--- src/rtl/program_loader_pkg.sv ---
// rtl/program_loader_pkg.sv - shared state encoding and default sizes for the program loader
package program_loader_pkg;

  localparam int PROG_BYTES_DEF = 16;
  localparam int DATA_W_DEF     = 8;
  localparam int PTR_W_DEF      = 4;

  typedef enum logic [2:0] {
    ST_IDLE,
    ST_FILL,
    ST_PROGRAM,
    ST_WAIT_DONE,
    ST_DONE,
    ST_ERROR
  } state_e;

  // States in which the host stream may hand over a byte.
  function automatic logic accepts_host(input state_e s);
    return (s == ST_IDLE) || (s == ST_FILL) || (s == ST_DONE);
  endfunction

endpackage

--- src/rtl/prog_byte_buffer.sv ---
// rtl/prog_byte_buffer.sv - image register file, one write port and a registered read port
module prog_byte_buffer #(
  parameter int DEPTH  = 16,
  parameter int DATA_W = 8,
  parameter int PTR_W  = 4
) (
  input  logic              clk,
  input  logic              rst_n,
  input  logic              we,
  input  logic [PTR_W-1:0]  wr_ptr,
  input  logic [DATA_W-1:0] wdata,
  input  logic [PTR_W-1:0]  rd_ptr,
  output logic [DATA_W-1:0] rdata
);

  logic [DATA_W-1:0] mem_q [DEPTH];
  logic [DATA_W-1:0] rdata_q;

  always_ff @(posedge clk) begin
    if (we) begin
      mem_q[wr_ptr] <= wdata;
    end
  end

  // Only the read register is cleared so the CPU-facing byte is defined out of reset.
  always_ff @(posedge clk or negedge rst_n) begin
    if (!rst_n) begin
      rdata_q <= '0;
    end else begin
      rdata_q <= mem_q[rd_ptr];
    end
  end

  assign rdata = rdata_q;

endmodule

--- src/rtl/program_loader.sv ---
// rtl/program_loader.sv - buffers a host image and streams it into the CPU programming pins
// Optional trailing checksum byte: PROGRAM_LOADER_CHECKSUM_EN.
module program_loader
  import program_loader_pkg::*;
#(
  parameter int PROG_BYTES = PROG_BYTES_DEF,
  parameter int DATA_W     = DATA_W_DEF,
  parameter int PTR_W      = PTR_W_DEF
) (
  input  logic              clk,
  input  logic              rst_n,
  input  logic              abort,
  input  logic [DATA_W-1:0] in_data,
  input  logic              in_valid,
  output logic              in_ready,
  input  logic              cpu_ready,
  input  logic              cpu_done_load,
  output logic              prog_mode,
  output logic [DATA_W-1:0] prog_data,
  output logic              busy,
  output logic              loaded,
  output logic              error,
  output logic [PTR_W:0]    byte_count
);

  localparam int CNT_W = PTR_W + 1;
  localparam logic [CNT_W-1:0] CNT_LAST = CNT_W'(PROG_BYTES - 1);
  localparam logic [PTR_W-1:0] RD_LAST  = PTR_W'(PROG_BYTES - 1);
`ifdef PROGRAM_LOADER_CHECKSUM_EN
  localparam logic [CNT_W-1:0] CNT_FULL = CNT_W'(PROG_BYTES);
`endif

  state_e              state_q, state_d;
  logic [CNT_W-1:0]    cnt_q, cnt_d;
  logic [PTR_W-1:0]    rd_ptr_q, rd_ptr_d;
  logic                prog_mode_q, prog_mode_d;
  logic                in_ready_q, in_ready_d;
  logic                host_accept;
  logic                buf_we;
  logic [PTR_W-1:0]    buf_wr_ptr;
  logic [DATA_W-1:0]   buf_rdata;
`ifdef PROGRAM_LOADER_CHECKSUM_EN
  logic [DATA_W-1:0]   sum_q, sum_d;
`endif

  assign host_accept = in_valid && in_ready_q && !abort;

  always_comb begin
    state_d    = state_q;
    cnt_d      = cnt_q;
    rd_ptr_d   = rd_ptr_q;
    buf_we     = 1'b0;
    buf_wr_ptr = cnt_q[PTR_W-1:0];
`ifdef PROGRAM_LOADER_CHECKSUM_EN
    sum_d      = sum_q;
`endif
    case (state_q)
      ST_IDLE, ST_DONE: begin
        if (host_accept) begin
          state_d    = ST_FILL;
          buf_we     = 1'b1;
          buf_wr_ptr = '0;
          cnt_d      = CNT_W'(1);
          rd_ptr_d   = '0;
`ifdef PROGRAM_LOADER_CHECKSUM_EN
          sum_d      = in_data;
`endif
        end
      end
      ST_FILL: begin
        if (host_accept) begin
`ifdef PROGRAM_LOADER_CHECKSUM_EN
          // Once the image is full, the next byte is the checksum and is not stored.
          if (cnt_q == CNT_FULL) begin
            state_d = (in_data == sum_q) ? ST_PROGRAM : ST_ERROR;
            cnt_d   = '0;
          end else begin
            buf_we = 1'b1;
            cnt_d  = cnt_q + 1'b1;
            sum_d  = sum_q + in_data;
          end
`else
          buf_we = 1'b1;
          if (cnt_q == CNT_LAST) begin
            state_d = ST_PROGRAM;
            cnt_d   = '0;
          end else begin
            cnt_d = cnt_q + 1'b1;
          end
`endif
        end
      end
      ST_PROGRAM: begin
        if (cpu_done_load) begin
          state_d = ST_ERROR;
        end else if (cpu_ready) begin
          cnt_d = cnt_q + 1'b1;
          if (rd_ptr_q != RD_LAST) begin
            rd_ptr_d = rd_ptr_q + 1'b1;
          end
          if (cnt_q == CNT_LAST) begin
            state_d = ST_WAIT_DONE;
          end
        end
      end
      ST_WAIT_DONE: begin
        if (cpu_done_load) begin
          state_d = ST_DONE;
        end
      end
      ST_ERROR: state_d = ST_ERROR;
      default:  state_d = ST_IDLE;
    endcase

    if (abort) begin
      state_d  = ST_IDLE;
      cnt_d    = '0;
      rd_ptr_d = '0;
      buf_we   = 1'b0;
`ifdef PROGRAM_LOADER_CHECKSUM_EN
      sum_d    = '0;
`endif
    end

    // Both pins are registered copies of what the next state wants.
    prog_mode_d = (state_d == ST_PROGRAM) || (state_d == ST_WAIT_DONE);
    in_ready_d  = accepts_host(state_d);
  end

  always_ff @(posedge clk or negedge rst_n) begin
    if (!rst_n) begin
      state_q     <= ST_IDLE;
      cnt_q       <= '0;
      rd_ptr_q    <= '0;
      prog_mode_q <= 1'b0;
      in_ready_q  <= 1'b0;
    end else begin
      state_q     <= state_d;
      cnt_q       <= cnt_d;
      rd_ptr_q    <= rd_ptr_d;
      prog_mode_q <= prog_mode_d;
      in_ready_q  <= in_ready_d;
    end
  end

`ifdef PROGRAM_LOADER_CHECKSUM_EN
  always_ff @(posedge clk or negedge rst_n) begin
    if (!rst_n) begin
      sum_q <= '0;
    end else begin
      sum_q <= sum_d;
    end
  end
`endif

  // Read address is the next pointer so the byte lands in the cycle after each ready pulse.
  prog_byte_buffer #(
    .DEPTH  (PROG_BYTES),
    .DATA_W (DATA_W),
    .PTR_W  (PTR_W)
  ) u_buf (
    .clk    (clk),
    .rst_n  (rst_n),
    .we     (buf_we),
    .wr_ptr (buf_wr_ptr),
    .wdata  (in_data),
    .rd_ptr (rd_ptr_d),
    .rdata  (buf_rdata)
  );

  assign in_ready   = in_ready_q;
  assign prog_mode  = prog_mode_q;
  assign prog_data  = prog_mode_q ? buf_rdata : '0;
  assign busy       = (state_q == ST_FILL) || (state_q == ST_PROGRAM) || (state_q == ST_WAIT_DONE);
  assign loaded     = (state_q == ST_DONE);
  assign error      = (state_q == ST_ERROR);
  assign byte_count = cnt_q;

endmodule
--- config.mk ---
export PLATFORM = asap7
export DESIGN_NAME = program_loader
export DESIGN_NICKNAME = d
export VERILOG_FILES = /design/src/rtl/program_loader_pkg.sv /design/src/rtl/prog_byte_buffer.sv /design/src/rtl/program_loader.sv
export SDC_FILE = /design/constraint.sdc
export NUM_CORES = 1
export LEC_CHECK = 0
export BUFFER_PORTS_ARGS = -buffer_cell BUFx2_ASAP7_75t_R
export CAP_MARGIN = 10
export CORE_MARGIN = 1.2
export CORE_UTILIZATION = 56
export CORNER = WC
export CTS_CLUSTER_SIZE = 28
export DETAILED_ROUTE_END_ITERATION = 16
export HOLD_SLACK_MARGIN = 15.0
export PLACE_DENSITY = 0.75
export RECOVER_POWER = 50
export SLEW_MARGIN = 20
export SYNTH_ARGS = -nofsm -noshare
export SYNTH_HDL_FRONTEND = slang
export SYNTH_SLANG_ARGS = --single-unit
--- constraint.sdc ---
# times in ps, capacitances in fF
create_clock -name clk -period 520 [get_ports clk]
set_input_delay 52 -clock clk [delete_from_list [all_inputs] [get_ports clk]]
set_output_delay 52 -clock clk [all_outputs]
set_load 1 [all_outputs]
# After elaboration in Yosys (flattened, before gate mapping)
# Memories as Yosys holds them, arrays and structs flattened. A register that Yosys moved wholly into a read port is not among the register bits.
# Cells that the tools add are included.
word_totals:
  reg_bits: 14
  latch_bits: 0
  mem_bits_rw: 128
  mem_bits_ro: 0
  memories: 1
memory_table:
  columns: ["memory", "depth", "word_bits", "read_ports", "rd_clocked_by_memory_dff", "wr", "line_no", "source"]
  rows:
  - ["u_buf.mem_q", 16, 8, 1, 1, 1, "prog_byte_buffer.sv:16", "logic [DATA_W-1:0] mem_q [DEPTH];"]
op_classes:
  addsub: 2
  mul: 0
  n_div: 0
  order_cmp: 0
  eq_ne: 15
  shifts: 0
  mux: 30
  bitwise: 0
  reduce_logical: 15
ops:
  columns: ["op", "count"]
  rows:
  - ["two-way mux 5 bit", 6]
  - ["two-way mux 4 bit", 7]
  - ["two-way mux 3 bit", 8]
  - ["one-hot mux 3 bit (5 select lines)", 1]
  - ["one-hot mux 5 bit (3 select lines)", 1]
  - ["== test 3 x 2 -> 1 bit, second input constant", 4]
  - ["!= test 3 bit, second input constant", 4]
  - ["== test 3 bit, second input constant", 3]
  - ["two-way mux 8 bit", 1]
  - ["one-hot mux 4 bit (2 select lines)", 1]
  - ["== test 3 x 1 -> 1 bit, second input constant", 2]
  - ["zero test 3 bit", 2]
  - ["adder 5 x 1 -> 5 bit, second input constant", 1]
  - ["== test 5 x 4 -> 1 bit, second input constant", 1]
  - ["logical OR 1 bit", 5]
  - ["two-way mux 1 bit", 5]
  - ["AND reduction 5 bit", 1]
  - ["adder 4 x 1 -> 4 bit, second input constant", 1]
  - ["!= test 4 bit, second input constant", 1]
  - ["nonzero test 4 bit", 1]
  - ["OR reduction 3 bit", 1]
  - ["logical AND 1 bit", 2]
  - ["zero test 1 bit", 2]
  - ["OR reduction 2 bit", 1]

# Logic depth before layout (Yosys ltp)
# Gate-level depths: netlist of the first run.
logic_depth:
  depth_word: 9
  ltp_mapped: 13
  depth_no_buf: 9

# Cells and area by module
# From an unflattened synthesis of the first run, not the netlist that was laid out.
hier_totals:
  hier_cells: 829
  hier_area_um2: 110.385
by_module_without_submodules:
  columns: ["mod", "instances", "cells_each", "area_per_inst_um2"]
  rows:
  - ["prog_byte_buffer", 1, 709, 95.251]
  - ["program_loader", 1, 120, 15.134]

# Least setup slack after synthesis of the first run
# No wires, ideal clock.
synth_timing:
  kind: "register to register"
  from: "register state_q[1]"
  to: "register u_buf.rdata_q[4], in the netlist u_buf.rdata[4] (read register of u_buf.mem_q)"
  setup_ps: 32.5
  arrival_ps: 523.7
  path_slack_ps: -36.2
  path_stages_with_launch: 14
  n_path_buf: 4
  cell_sequence: "DFFASRHQNx1 -> BUFx6f -> INVx8 -> AND5x2 -> AO211x2 -> AO21x2 -> INVx2 -> BUFx6f -> BUFx3 -> AO21x1 -> AO21x1 -> NAND2x1 -> OA211x2 -> BUFx6f"
synth_via:
  elab_chain_cells: 4
  elab_cells_between_ends: 6
  classes_between: "eq/ne (2); mux (2); reduce/logical (2)"
synth_rtl:
  columns: ["item", "line_no", "source"]
  rows:
  - ["start, declared", "program_loader.sv:33", "state_e state_q, state_d;"]
  - ["start signal, assigned", "program_loader.sv:138", "state_q <= state_d;"]
  - ["== test 3 bit or zero test 3 bit (tied branches)", "program_loader.sv:57", "case (state_q)"]
  - ["OR reduction 2 bit", "program_loader.sv:57", null]
  - ["one-hot mux 4 bit (2 select lines) (*)", "program_loader.sv:57", null]
  - ["two-way mux 4 bit (*)", "program_loader.sv:115", "if (abort) begin"]
  - ["end, declared", "prog_byte_buffer.sv:17", "logic [DATA_W-1:0] rdata_q;"]
# Every way passes the cells marked *; elsewhere a longest branch is shown, timed or not.
# A chain may end at the register's enable or synchronous reset.

# Final worst setup path of the first run
layout_timing:
  from: "register state_q[0]"
  to: "register u_buf.rdata_q[2], in the netlist u_buf.rdata[2] (read register of u_buf.mem_q)"
# Same word-level chain as after synthesis.

==> reports/metrics.json, run 1 <==
{
  "outcome": {"value": "finished with violations"},
  "violations": {"value": "setup timing"},
  "path_clk_slew": {"value": 24, "unit": "ps"},
  "placer_congestion_estimate": {"value": 0.590},
  "layout.area.seq": {"value": 45.3, "unit": "µm²"},
  "design.die.area": {"value": 259, "unit": "µm²"},
  "final_core_util": {"value": 0.656},
  "grt.total_usage": {"value": 0.102},
  "ctsHtreeMaxLevel": {"value": 4},
  "whs_endpoint": {"value": "u_buf.mem_q[3][0]"},
  "grt_setup_unrepaired": {"value": "true"},
  "worst_skew_pair.late_latency": {"value": 126, "unit": "ps"},
  "r2r_slack": {"value": -38, "unit": "ps"},
  "critPathRequiredTime": {"value": 612, "unit": "ps"},
  "ios": {"value": 32},
  "synth.largest_area_cell": {"value": "DFFHQNx1"},
  "rr_endpoint": {"value": "u_buf.rdata[2]"},
  "avgSynthCellArea": {"value": 0.136, "unit": "µm²"},
  "synth.area.top_cells": {"value": "DFFHQNx1 36%, OA21x2 12%, NAND2x1 11%, AO21x1 9.2%, DFFASRHQNx1 7.6%"},
  "yosysWarningCount": {"value": 1},
  "timing.critical_path.to_type": {"value": "flop"},
  "transition_time_at_the_pin_with_the_least_slew_margin": {"value": 182, "unit": "ps"},
  "criticalPathCategory": {"value": "flop to flop"},
  "max_cap_violations": {"value": 0},
  "wl_per_cell": {"value": 2.28, "unit": "µm"},
  "insertedDiodeCount": {"value": 0},
  "yosysUniqueCellTypes": {"value": 37},
  "grt_pass1_vias": {"value": 6534},
  "p_leak": {"value": 1820, "unit": "nW"},
  "worst_r2r_path_depth": {"value": 9},
  "synth.ff_latch_count": {"value": 149},
  "predominant_post_synthesis_flop_cell": {"value": "DFFHQNx1"},
  "nFillCells": {"value": 887},
  "design_area": {"value": 120, "unit": "µm²"},
  "detailroute.via_count": {"value": 7219},
  "first_pass_grt_wire_length": {"value": 3410, "unit": "µm"},
  "cts_made_buffers": {"value": 17},
  "die_width": {"value": 16.1, "unit": "µm"},
  "fin_skew": {"value": 9.83, "unit": "ps"},
  "initialDrtViolationCount": {"value": 188},
  "placed_cell_area": {"value": 109, "unit": "µm²"},
  "setup_violations": {"value": 81},
  "critical_path.reg2reg.startpoint": {"value": "state_q[0]"},
  "post-place-ws": {"value": -58.0, "unit": "ps"},
  "power-per-cell-area": {"value": 4960, "unit": "nW/µm²"},
  "worst_hold_path.num_cells": {"value": 3},
  "worst_setup_path_start_kind": {"value": "flop"},
  "ir_worst_vdd": {"value": 0.00237, "unit": "V"},
  "io_buffer_count": {"value": 31},
  "ys_async_sr_fraction": {"value": 0.141},
  "drc_errors": {"value": 0},
  "total_power": {"value": 0.000598, "unit": "W"},
  "nNetsFinal": {"value": 876},
  "initial_core_util": {"value": 0.572},
  "hpwl": {"value": 1480, "unit": "µm"},
  "critPathArrivalTime": {"value": 649, "unit": "ps"},
  "slew-limit-headroom": {"value": 0.432},
  "post_route_cells_drive_above_1_share": {"value": 0.401},
  "clock_tree.buffer_depth": {"value": 2},
  "hold_path.startpoint": {"value": "in_data[0]"},
  "timing.final.ws_setup": {"value": -37.7, "unit": "ps"},
  "synth_cells": {"value": 773},
  "routed_wirelength": {"value": 2220, "unit": "µm"},
  "synth_top_area_share": {"value": 0.355},
  "chipHeight": {"value": 16.1, "unit": "µm"},
  "synth.yosys.seq_area_share": {"value": 0.431},
  "cts-root-buf": {"value": "BUFx4"},
  "std_cell_rows": {"value": 50},
  "finalHoldViolCount": {"value": 0},
  "max_clock_freq": {"value": 1790, "unit": "MHz"},
  "largest_net_degree_at_the_start_of_global_routing": {"value": 22},
  "netlist_top_cells_count": {"value": "137 x NAND2x1, 128 x DFFHQNx1, 124 x OA21x2, 110 x AO21x1, 30 x BUFx3"},
  "period_minus_slack": {"value": 558, "unit": "ps"},
  "drv_slew": {"value": 0},
  "synth.cell_area": {"value": 105, "unit": "µm²"},
  "drt_pass1_iterations": {"value": 4},
  "tritoncts": {"value": "done"},
  "final_min_period_over_clock_period": {"value": 1.07},
  "area_growth_syn_to_layout": {"value": 14.7, "unit": "%"},
  "cell_with_the_most_instances_after_synthesis": {"value": "NAND2x1"},
  "crit_path_max_fanout": {"value": 16},
  "multiInputGateArea": {"value": 51.2, "unit": "µm²"},
  "tritoncts_num_sinks": {"value": 149},
  "ant_nets": {"value": 0},
  "route.detailed.vias_per_inst": {"value": 7.40},
  "core": {"value": 184, "unit": "µm²"},
  "grt-ovfl-total": {"value": 0},
  "hold_crit_path_type": {"value": "primary input to flop"},
  "hold_slack": {"value": 30.9, "unit": "ps"}
}
[repair_timing]
item,CTS,global route
pin swaps,6,13
resized for setup,14,33
gates cloned,2,3
endpoints found under the hold margin,154,4
setup endpoints to repair,114,93
hold buffers,15,1
setup buffers,6,14
[worst max-delay path by stage]
stage	from	to	slack, ps	cells after the start
5_1_grt	state_q[0]	u_buf.rdata[2]	-44	10
2_1_floorplan	state_q[0]	u_buf.rdata[2]	-24	10
3_3_place_gp	state_q[1]	u_buf.rdata[4]	-54	10
3_5_place_dp	state_q[1]	u_buf.rdata[4]	-58	10
6_report	state_q[0]	u_buf.rdata[2]	-38	9
4_1_cts	state_q[0]	u_buf.rdata[4]	-37	8
[layout by cell type, fill, tap and decap left out, types with 3 or more instances in the layout]
master / synthesis / layout
AO21x1: 110 / 110
INVx5: 0 / 3
NOR2x1: 20 / 20
OR3x1: 24 / 23
DFFASRHQNx1: 21 / 21
BUFx4: 0 / 3
OA21x2: 124 / 124
BUFx2: 27 / 85
DFFHQNx1: 128 / 128
INVx3: 0 / 4
AND3x1: 6 / 6
AND5x2: 3 / 3
NAND2x1: 137 / 137
BUFx4f: 2 / 3
BUFx24: 0 / 3
AO32x1: 4 / 4
OR2x2: 7 / 4
AOI22x1: 8 / 8
AOI21x1: 20 / 20
BUFx3: 30 / 7
AND2x2: 20 / 19
TIEHIx1: 1 / 21
INVx8: 1 / 3
INVx1: 16 / 16
OA211x2: 25 / 25
BUFx6f: 20 / 24
BUFx10: 0 / 18
BUFx12f: 0 / 8
[kinds of logic (layout without fill, tap and decap cells)]
logic type / count (synthesis) / in the layout / share of synthesized area
AND/OR/NAND/NOR: 227 / 227 / 0.198
other: 1 / 21 / 0.000417
buffers and inverters: 99 / 181 / 0.0837
AO/OA/AOI/OAI: 295 / 295 / 0.284
XOR/XNOR: 2 / 2 / 0.00305
flip-flops: 149 / 149 / 0.431
[critical path, stage by stage, from the launching register on]
cell         delay (ps)
DFFASRHQNx1         121
AND5x2               68
OA211x2              55
OR3x2                67
BUFx6f               41
BUFx12f              33
AO21x1               35
AO21x1               36
NAND2x1              22
OA211x2              45
[area by class of cell]
class                   count  area share
flip-flops and latches    149       0.376
tie cells                  21     0.00763
well taps                 100      0.0242
clock buffers              24      0.0437
multi-input cells         524       0.425
repair buffers            127       0.106
repair inverters            2     0.00206
clock inverters             8     0.00545
inverters                  20     0.00981
[where the power goes]
part	total, W	internal [W]	switching, W	leakage [nW]
registers	0.000278	0.000271	0.00000673	469
clock network	0.000279	0.000174	0.000105	121
logic	0.0000415	0.0000203	0.0000200	1230
[layer usage]
| layer | wire length [µm] | up-vias | GRT usage |
|---|---|---|---|
| M1 | - | 2786 | - |
| M2 | 853 | 3981 | 0.249 |
| M3 | 1090 | 428 | 0.202 |
| M4 | 257 | 24 | 0.0282 |
| M5 | 23 | 0 | 0.0167 |
| M6 | 0 | 0 | 0 |
| M7 | 0 | - | 0 |
[sequential cells by signal, summed over array words and instances (netlist names)]
name	count
byte_count	5
in_ready	1
rd_ptr_q	4
state_q	3
u_buf.mem_q	128
u_buf.rdata	8
[metrics by stage]
step | setup TNS, ps | cells
6_report | -633 | 975
5_1_grt | -1268 | 975
4_1_cts | -244 | 957
3_3_place_gp | -2513 | 902
2_1_floorplan | -187 | 793
3_5_place_dp | -3230 | 902
Note: power is estimated with default switching activity, not from simulation.
==> run 2, diff against run 1 <==
- BUFFER_PORTS_ARGS: -buffer_cell BUFx2_ASAP7_75t_R -> default
- CORE_UTILIZATION: 56 -> 57
- DONT_BUFFER_PORTS: default -> 1
- SYNTH_HIERARCHICAL: default -> 1
- SYNTH_MINIMUM_KEEP_SIZE: default -> 0
==> run 2 against run 1 <==
Effect of this change: cell count up 5.3%; combinational power rose by 28%; non-clock buffer count shrank 7; global-route usage decreased by 0.23 points; sequential cell count is the same; fmax is 2.9% higher; the run still ends with setup timing unresolved; die area rose by 2.8%.
==> reports/metrics.json, run 2 <==
{
  "synth.yosys.seq_area_share": {"value": 0.410, "change": "was 0.431"},
  "finalHoldViolCount": {"value": 0, "change": "unchanged"},
  "wl_per_cell": {"value": 2.11, "unit": "µm", "change": "was 2.28 µm"},
  "p_leak": {"value": 1780, "unit": "nW", "change": "was 1820 nW"},
  "timing.critical_path.to_type": {"value": "flop", "change": "unchanged"},
  "cell_with_the_most_instances_after_synthesis": {"value": "NAND2x1", "change": "unchanged"},
  "fin_skew": {"value": 7.98, "unit": "ps", "change": "was 9.83 ps"},
  "nFillCells": {"value": 877, "change": "was 887"},
  "criticalPathCategory": {"value": "flop to flop", "change": "unchanged"},
  "initial_core_util": {"value": 0.591, "change": "was 0.572"},
  "timing.final.ws_setup": {"value": -22.1, "unit": "ps", "change": "was -37.7 ps"},
  "cts-root-buf": {"value": "BUFx4", "change": "unchanged"},
  "max_cap_violations": {"value": 0, "change": "unchanged"},
  "slew-limit-headroom": {"value": 0.481, "change": "was 0.432"},
  "final.setup.tns": {"value": -333, "unit": "ps", "change": "was -633 ps"},
  "power-per-cell-area": {"value": 5500, "unit": "nW/µm²", "change": "was 4960 nW/µm²"},
  "die_width": {"value": 16.3, "unit": "µm", "change": "was 16.1 µm"},
  "grt.total_usage": {"value": 0.0998, "change": "was 0.102"},
  "synth.ff_latch_count": {"value": 149, "change": "unchanged"},
  "yosysUniqueCellTypes": {"value": 38, "change": "was 37"},
  "violations": {"value": "setup timing", "change": "unchanged"},
  "layout.area.seq": {"value": 45.3, "unit": "µm²", "change": "unchanged"},
  "max_clock_freq": {"value": 1840, "unit": "MHz", "change": "was 1790 MHz"},
  "largest_net_degree_at_the_start_of_global_routing": {"value": 34, "change": "was 22"},
  "drc_errors": {"value": 0, "change": "unchanged"},
  "chipHeight": {"value": 16.3, "unit": "µm", "change": "was 16.1 µm"},
  "detailroute.via_count": {"value": 7512, "change": "was 7,219"},
  "r2r_slack": {"value": -22, "unit": "ps", "change": "was -38 ps"},
  "design.die.area": {"value": 266, "unit": "µm²", "change": "was 259 µm²"},
  "insertedDiodeCount": {"value": 0, "change": "unchanged"},
  "placer_congestion_estimate": {"value": 0.578, "change": "was 0.590"},
  "critPathRequiredTime": {"value": 634, "unit": "ps", "change": "was 612 ps"},
  "ios": {"value": 32, "change": "unchanged"},
  "nNetsFinal": {"value": 928, "change": "was 876"},
  "grt-ovfl-total": {"value": 0, "change": "unchanged"},
  "outcome": {"value": "finished with violations", "change": "unchanged"},
  "synth.largest_area_cell": {"value": "DFFHQNx1", "change": "unchanged"},
  "post_route_cells_drive_above_1_share": {"value": 0.431, "change": "was 0.401"},
  "yosysWarningCount": {"value": 33, "change": "was 1"},
  "grt_setup_unrepaired": {"value": "true", "change": "unchanged"},
  "setup_violations": {"value": 54, "change": "was 81"},
  "total_power": {"value": 0.000686, "unit": "W", "change": "was 0.000598 W"},
  "avgSynthCellArea": {"value": 0.133, "unit": "µm²", "change": "was 0.136 µm²"},
  "critPathArrivalTime": {"value": 657, "unit": "ps", "change": "was 649 ps"},
  "transition_time_at_the_pin_with_the_least_slew_margin": {"value": 166, "unit": "ps", "change": "was 182 ps"},
  "final_core_util": {"value": 0.668, "change": "was 0.656"},
  "ant_nets": {"value": 0, "change": "unchanged"},
  "std_cell_rows": {"value": 50, "change": "unchanged"},
  "netlist_top_cells_count": {"value": "181 x NAND2x1, 128 x DFFHQNx1, 118 x OA21x2, 91 x INVx1, 65 x OA211x2", "change": "was 137 x NAND2x1, 128 x DFFHQNx1, 124 x OA21x2, 110 x AO21x1, 30 x BUFx3"},
  "area_growth_syn_to_layout": {"value": 13.0, "unit": "%", "change": "was 14.7%"},
  "largest_register_ffs": {"value": 128, "change": "unchanged"},
  "layout_commonest_cell": {"value": "NAND2x1", "change": "unchanged"},
  "core": {"value": 187, "unit": "µm²", "change": "was 184 µm²"},
  "ctsHtreeMaxLevel": {"value": 4, "change": "unchanged"},
  "routed_wirelength": {"value": 2170, "unit": "µm", "change": "was 2220 µm"},
  "registers.top_by_ff_count": {"value": "u_buf/mem_q", "change": "was u_buf.mem_q"},
  "drv_slew": {"value": 0, "change": "unchanged"},
  "cts_made_buffers": {"value": 17, "change": "unchanged"},
  "initialDrtViolationCount": {"value": 166, "change": "was 188"},
  "worst_r2r_path_depth": {"value": 10, "change": "was 9"},
  "grt_pass1_vias": {"value": 6890, "change": "was 6,534"},
  "ys_async_sr_fraction": {"value": 0.141, "change": "unchanged"},
  "route.detailed.vias_per_inst": {"value": 7.31, "change": "was 7.40"},
  "synth.area.top_cells": {"value": "DFFHQNx1 34%, NAND2x1 14%, OA21x2 11%, DFFASRHQNx1 7.2%, OA211x2 6.9%", "change": "was DFFHQNx1 36%, OA21x2 12%, NAND2x1 11%, AO21x1 9.2%, DFFASRHQNx1 7.6%"},
  "ir_worst_vdd": {"value": 0.00222, "unit": "V", "change": "was 0.00237 V"},
  "clock_tree.buffer_depth": {"value": 2, "change": "unchanged"},
  "tritoncts_num_sinks": {"value": 149, "change": "unchanged"},
  "multiInputGateArea": {"value": 51.9, "unit": "µm²", "change": "was 51.2 µm²"},
  "worst_setup_path_start_kind": {"value": "flop", "change": "unchanged"},
  "first_pass_grt_wire_length": {"value": 3420, "unit": "µm", "change": "was 3410 µm"},
  "period_minus_slack": {"value": 542, "unit": "ps", "change": "was 558 ps"},
  "predominant_post_synthesis_flop_cell": {"value": "DFFHQNx1", "change": "unchanged"},
  "post-place-ws": {"value": -11.9, "unit": "ps", "change": "was -58.0 ps"},
  "tritoncts": {"value": "done", "change": "unchanged"},
  "synth_top_area_share": {"value": 0.338, "change": "was 0.355"},
  "hpwl": {"value": 1430, "unit": "µm", "change": "was 1480 µm"},
  "final_min_period_over_clock_period": {"value": 1.04, "change": "was 1.07"},
  "synth_cells": {"value": 829, "change": "was 773"},
  "critical_path.reg2reg.startpoint": {"value": "rd_ptr_q[0]", "change": "was state_q[0]"},
  "crit_path_max_fanout": {"value": 8, "change": "was 16"},
  "synth.cell_area": {"value": 110, "unit": "µm²", "change": "was 105 µm²"},
  "path_clk_slew": {"value": 23, "unit": "ps", "change": "was 24 ps"},
  "most-common-layout-cells": {"value": "180 x NAND2x1, 128 x DFFHQNx1, 118 x OA21x2, 90 x INVx1, 85 x BUFx2", "change": "was 137 x NAND2x1, 128 x DFFHQNx1, 124 x OA21x2, 110 x AO21x1, 85 x BUFx2"},
  "hold_crit_path_type": {"value": "primary input to async pin", "change": "was primary input to flop"},
  "drt_pass1_iterations": {"value": 4, "change": "unchanged"},
  "rr_endpoint": {"value": "u_buf/rdata[5]", "change": "was u_buf.rdata[2]"},
  "worst_skew_pair.late_latency": {"value": 123, "unit": "ps", "change": "was 126 ps"},
  "io_buffer_count": {"value": 0, "change": "was 31"}
}
run 2: worst max-delay path: stages (launching register included):
cell and delay (ps):
DFFASRHQNx1 94, OR3x1 61, AND2x2 37, OR3x1 45
AOI21x1 36, BUFx6f 51, BUFx12f 36, NAND2x1 12
OA211x2 53, OA33x2 68, AND2x4 33
run 2: cell type report:
| type | count | share of cell area |
|---|---|---|
| Timing Repair Buffer | 120 | 0.0940 |
| Sequential cell | 149 | 0.363 |
| Tap cell | 100 | 0.0234 |
| Clock inverter | 2 | 0.00140 |
| Multi-Input combinational cell | 510 | 0.416 |
| Clock buffer | 30 | 0.0601 |
| Tie cell | 21 | 0.00736 |
| Inverter | 95 | 0.0345 |
run 2: timing repair:
item | CTS | global route
setup buffers | 10 | 1
resized for setup | 21 | 7
gates cloned | 1 | 0
setup endpoints to repair | 55 | 131
endpoints found under the hold margin | 162 | 0
hold buffers | 48 | 0
pin swaps | 9 | 4
run 2: how the worst max path moves through the flow:
stage                startpoint                end  slack, ps
global placement     state_q[1]     u_buf/rdata[5]         -4
floorplan            state_q[2]     u_buf/rdata[6]         -8
global route        rd_ptr_q[0]     u_buf/rdata[7]        -30
CTS                 rd_ptr_q[0]     u_buf/rdata[7]        -14
finish              rd_ptr_q[0]     u_buf/rdata[5]        -22
detailed placement   state_q[1]  u_buf/mem_q[9][5]        -12
run 2: through the flow:
step / hold slack (ps) / area (µm²) / instances
floorplan: 23.8 / 112 / 848
global placement: 24.4 / 111 / 935
detailed placement: 24.5 / 111 / 935
CTS: 19.4 / 125 / 1026
global route: 18.2 / 125 / 1027
finish: 24.3 / 125 / 1027
run 2: logic make-up (layout without fill, tap and decap cells):
group                  Yosys count  in the layout  share of synthesized area
AO/OA/AOI/OAI                  232            232                      0.231
XOR/XNOR                         2              2                    0.00291
buffers and inverters          168            247                      0.121
flip-flops                     149            149                      0.410
other                            2             21                   0.000792
AND/OR/NAND/NOR                276            276                      0.234
run 2: routing by layer:
metal | wire, µm | global-route usage | vias to the layer above
M5 | 31 | 0.0209 | 0
M2 | 866 | 0.247 | 4123
M6 | 0 | 0 | 0
M3 | 1040 | 0.193 | 446
M1 | - | - | 2903
M4 | 231 | 0.0260 | 40
M7 | 0 | 0 | -
run 2: where the power goes:
group          total [W]  switching, W  internal (W)
clock network   0.000350      0.000105      0.000245
registers       0.000282    0.00000816      0.000274
logic          0.0000533     0.0000228     0.0000294
total           0.000686      0.000136      0.000548
==> run 3, diff against run 2 <==
- ABC_AREA: default -> 1
- PLACE_DENSITY: 0.75 -> 0.88
==> run 3 against run 2 <==
Effect of this change: the flow still finishes with violations (setup timing); first-iteration DRC count is 36% lower; critical endpoint unchanged; worst hold slack worse by 3.6 ps; routed wire length grew 11%; clock power down 12%; design area grew 6.5%.
==> reports/metrics.json, run 3 <==
{
  "worst_setup_path_start_kind": {"value": "flop", "change": "unchanged"},
  "largest_net_degree_at_the_start_of_global_routing": {"value": 26, "change": "was 34"},
  "registers.top_by_ff_count": {"value": "u_buf/mem_q", "change": "unchanged"},
  "tritoncts_num_sinks": {"value": 149, "change": "unchanged"},
  "drt_pass1_iterations": {"value": 4, "change": "unchanged"},
  "largest_register_ffs": {"value": 128, "change": "unchanged"},
  "routed_wirelength": {"value": 2400, "unit": "µm", "change": "was 2170 µm"},
  "outcome": {"value": "finished with violations", "change": "unchanged"},
  "hpwl": {"value": 1560, "unit": "µm", "change": "was 1430 µm"},
  "violations": {"value": "setup timing", "change": "unchanged"},
  "yosysUniqueCellTypes": {"value": 36, "change": "was 38"},
  "ant_nets": {"value": 0, "change": "unchanged"},
  "p_leak": {"value": 1820, "unit": "nW", "change": "was 1780 nW"},
  "grt-ovfl-total": {"value": 0, "change": "unchanged"},
  "slew-limit-headroom": {"value": 0.460, "change": "was 0.481"},
  "post-place-ws": {"value": -25.3, "unit": "ps", "change": "was -11.9 ps"},
  "tritoncts": {"value": "done", "change": "unchanged"},
  "netlist_top_cells_count": {"value": "179 x NAND2x1, 130 x OAI21x1, 128 x DFFHQNx1, 94 x AOI21x1, 36 x NOR2x1", "change": "was 181 x NAND2x1, 128 x DFFHQNx1, 118 x OA21x2, 91 x INVx1, 65 x OA211x2"},
  "post_route_cells_drive_above_1_share": {"value": 0.298, "change": "was 0.431"},
  "ir_worst_vdd": {"value": 0.00202, "unit": "V", "change": "was 0.00222 V"},
  "finished_layout_cells": {"value": 1078, "change": "was 1,027"},
  "layout.area.seq": {"value": 45.3, "unit": "µm²", "change": "unchanged"},
  "path_delay_family": {"value": "simple AND/OR/NAND/NOR gates", "change": "unchanged"},
  "setup_violations": {"value": 8, "change": "was 54"},
  "insertedDiodeCount": {"value": 0, "change": "unchanged"},
  "core": {"value": 201, "unit": "µm²", "change": "was 187 µm²"},
  "slowest_delay": {"value": 112, "unit": "ps", "change": "was 94 ps"},
  "std_cell_rows": {"value": 52, "change": "was 50"},
  "hold_slack": {"value": 20.8, "unit": "ps", "change": "was 24.3 ps"},
  "cp_slowest_cell": {"value": "DFFASRHQNx1", "change": "unchanged"},
  "final_min_period_over_clock_period": {"value": 1.07, "change": "was 1.04"},
  "clock_tree.buffer_depth": {"value": 2, "change": "unchanged"},
  "grt.total_usage": {"value": 0.101, "change": "was 0.0998"},
  "synth_cells": {"value": 859, "change": "was 829"},
  "area_growth_syn_to_layout": {"value": 12.7, "unit": "%", "change": "was 13.0%"},
  "period_minus_slack": {"value": 558, "unit": "ps", "change": "was 542 ps"},
  "placed_cells": {"value": 965, "change": "was 935"},
  "transition_time_at_the_pin_with_the_least_slew_margin": {"value": 173, "unit": "ps", "change": "was 166 ps"},
  "synth.area.top_cells": {"value": "DFFHQNx1 32%, NAND2x1 13%, OAI21x1 13%, AOI21x1 9.3%, DFFASRHQNx1 6.8%", "change": "was DFFHQNx1 34%, NAND2x1 14%, OA21x2 11%, DFFASRHQNx1 7.2%, OA211x2 6.9%"},
  "nNetsFinal": {"value": 976, "change": "was 928"},
  "critPathRequiredTime": {"value": 612, "unit": "ps", "change": "was 634 ps"},
  "avgSynthCellArea": {"value": 0.137, "unit": "µm²", "change": "was 0.133 µm²"},
  "ios": {"value": 32, "change": "unchanged"},
  "finalHoldViolCount": {"value": 0, "change": "unchanged"},
  "synth.cell_area": {"value": 118, "unit": "µm²", "change": "was 110 µm²"},
  "cts-root-buf": {"value": "BUFx4", "change": "unchanged"},
  "grt_setup_unrepaired": {"value": "true", "change": "unchanged"},
  "timing.critical_path.mode_cell": {"value": "AOI21x1", "change": "was OR3x1"},
  "drc_errors": {"value": 0, "change": "unchanged"},
  "die_width": {"value": 16.8, "unit": "µm", "change": "was 16.3 µm"},
  "ys_async_sr_fraction": {"value": 0.141, "change": "unchanged"},
  "initial_core_util": {"value": 0.586, "change": "was 0.591"},
  "max_cap_violations": {"value": 0, "change": "unchanged"},
  "wl_per_cell": {"value": 2.22, "unit": "µm", "change": "was 2.11 µm"},
  "yosysWarningCount": {"value": 33, "change": "unchanged"},
  "design.die.area": {"value": 281, "unit": "µm²", "change": "was 266 µm²"},
  "predominant_post_synthesis_flop_cell": {"value": "DFFHQNx1", "change": "unchanged"},
  "synth.ff_latch_count": {"value": 149, "change": "unchanged"},
  "layout_commonest_cell": {"value": "NAND2x1", "change": "unchanged"},
  "timing.final.ws_setup": {"value": -37.7, "unit": "ps", "change": "was -22.1 ps"},
  "multiInputGateArea": {"value": 63.7, "unit": "µm²", "change": "was 51.9 µm²"},
  "ctsHtreeMaxLevel": {"value": 4, "change": "unchanged"},
  "path_cells": {"value": "INVx4, NAND2x2, NOR2x2, BUFx3, OR3x1, AOI21x1, INVx2, BUFx6f, AOI21x1, AOI21x1, AOI21x1, NAND2x1, NAND2x2", "change": "was OR3x1, AND2x2, OR3x1, AOI21x1, BUFx6f, BUFx12f, NAND2x1, OA211x2, OA33x2, AND2x4"},
  "nFillCells": {"value": 876, "change": "was 877"},
  "worst_skew_pair.late_latency": {"value": 126, "unit": "ps", "change": "was 123 ps"},
  "chipHeight": {"value": 16.8, "unit": "µm", "change": "was 16.3 µm"},
  "detailroute.via_count": {"value": 7947, "change": "was 7,512"},
  "first_pass_grt_wire_length": {"value": 3630, "unit": "µm", "change": "was 3420 µm"},
  "path_clk_slew": {"value": 24, "unit": "ps", "change": "was 23 ps"},
  "most-common-layout-cells": {"value": "183 x NAND2x1, 130 x OAI21x1, 128 x DFFHQNx1, 94 x AOI21x1, 94 x BUFx2", "change": "was 180 x NAND2x1, 128 x DFFHQNx1, 118 x OA21x2, 90 x INVx1, 85 x BUFx2"},
  "max_clock_freq": {"value": 1790, "unit": "MHz", "change": "was 1840 MHz"},
  "grt_pass1_vias": {"value": 7134, "change": "was 6,890"},
  "cts_made_buffers": {"value": 17, "change": "unchanged"},
  "criticalPathCategory": {"value": "flop to flop", "change": "unchanged"},
  "hold_crit_path_type": {"value": "primary input to flop", "change": "was primary input to async pin"},
  "power-per-cell-area": {"value": 5110, "unit": "nW/µm²", "change": "was 5500 nW/µm²"},
  "synth.largest_area_cell": {"value": "DFFHQNx1", "change": "unchanged"},
  "timing.critical_path.to_type": {"value": "flop", "change": "unchanged"},
  "critPathArrivalTime": {"value": 650, "unit": "ps", "change": "was 657 ps"},
  "drv_slew": {"value": 0, "change": "unchanged"},
  "path_buf_inv": {"value": 4, "change": "was 2"},
  "cell_with_the_most_instances_after_synthesis": {"value": "NAND2x1", "change": "unchanged"},
  "synth.yosys.seq_area_share": {"value": 0.384, "change": "was 0.410"},
  "placer_congestion_estimate": {"value": 0.572, "change": "was 0.578"},
  "io_buffer_count": {"value": 0, "change": "unchanged"},
  "route.detailed.vias_per_inst": {"value": 7.37, "change": "was 7.31"},
  "crit_path_max_fanout": {"value": 6, "change": "was 8"},
  "initialDrtViolationCount": {"value": 106, "change": "was 166"},
  "synth_top_area_share": {"value": 0.317, "change": "was 0.338"},
  "fin_skew": {"value": 7.81, "unit": "ps", "change": "was 7.98 ps"},
  "r2r_slack": {"value": -38, "unit": "ps", "change": "was -22 ps"}
}
-- run 3: cell types whose count changed after synthesis, sizes merged, moves of 7 or more --
cell,before,now
NOR2,23,52
OR4,10,3
OAI21,1,130
OA211,65,0
OR5,7,0
BUF,73,62
OA33,16,0
AOI21,8,94
OA21,118,35
INV,95,45
AND2,24,43
NAND2,183,199
-- run 3: tightest hold or removal path: cells and delay by family --
kind	cells	cell delay [ps]
compound gates	1	7
buf+inv	4	108
-- run 3: timing repair --
action	CTS	global route
hold endpoints to repair	162	0
gates cloned	1	7
setup buffers	5	13
gates resized for setup	10	17
hold buffers	56	0
setup endpoints to repair	12	81
pin swaps	2	12
-- run 3: area by class of cell --
class / instances / area share
Clock buffer: 25 / 0.0458
Clock inverter: 6 / 0.00362
Inverter: 45 / 0.0172
Multi-Input combinational cell: 605 / 0.480
Sequential cell: 149 / 0.341
Tap cell: 104 / 0.0228
Tie cell: 21 / 0.00692
Timing Repair Buffer: 123 / 0.0827
-- run 3: metrics by stage --
step / TNS [ps] / power, W / util / area (µm²)
after floorplan: -385 / 0.000364 / - / 119
after global placement: -109 / 0.000365 / 0.593 / 119
after detailed placement: -156 / 0.000366 / 0.593 / 119
after CTS: -151 / 0.000677 / 0.651 / 131
after global routing: -364 / 0.000692 / 0.661 / 133
final: -245 / 0.000678 / 0.661 / 133
-- run 3: final timing paths --
check                      cells past startpoint              start                end
min in group asynchronous                      4              rst_n      byte_count[1]
hold / removal                                 5              abort         state_q[1]
setup reg to reg                              13         state_q[1]     u_buf/rdata[5]
max in group asynchronous                      4              rst_n     u_buf/rdata[5]
hold reg to reg                                1  u_buf/mem_q[2][6]  u_buf/mem_q[2][6]
setup / recovery                              13         state_q[1]     u_buf/rdata[5]
-- run 3: logic make-up after synthesis --
| kind of cell | share of synthesized area |
|---|---|
| flops | 0.384 |
| simple gates | 0.263 |
| other cells | 0.000742 |
| buf+inv | 0.0802 |
| compound gates | 0.272 |
-- run 3: per-layer routing --
layer  up-vias  track usage  share of wire  routed length [µm]
M1        2984            -              -                   -
M2        4436        0.228           0.36                 853
M3         490        0.212           0.51                1220
M4          37       0.0302           0.12                 288
M5           0       0.0188          0.013                  30
M6           0            0              0                   0
M7           -            0              0                   0
-- run 3: report_power, final --
| part | leakage (nW) | total, W | internal (W) | switching, W |
|---|---|---|---|---|
| logic | 1220 | 0.0000643 | 0.0000288 | 0.0000343 |
| clock network | 137 | 0.000308 | 0.000201 | 0.000108 |
| registers | 465 | 0.000305 | 0.000288 | 0.0000169 |
| total | 1820 | 0.000678 | 0.000518 | 0.000159 |
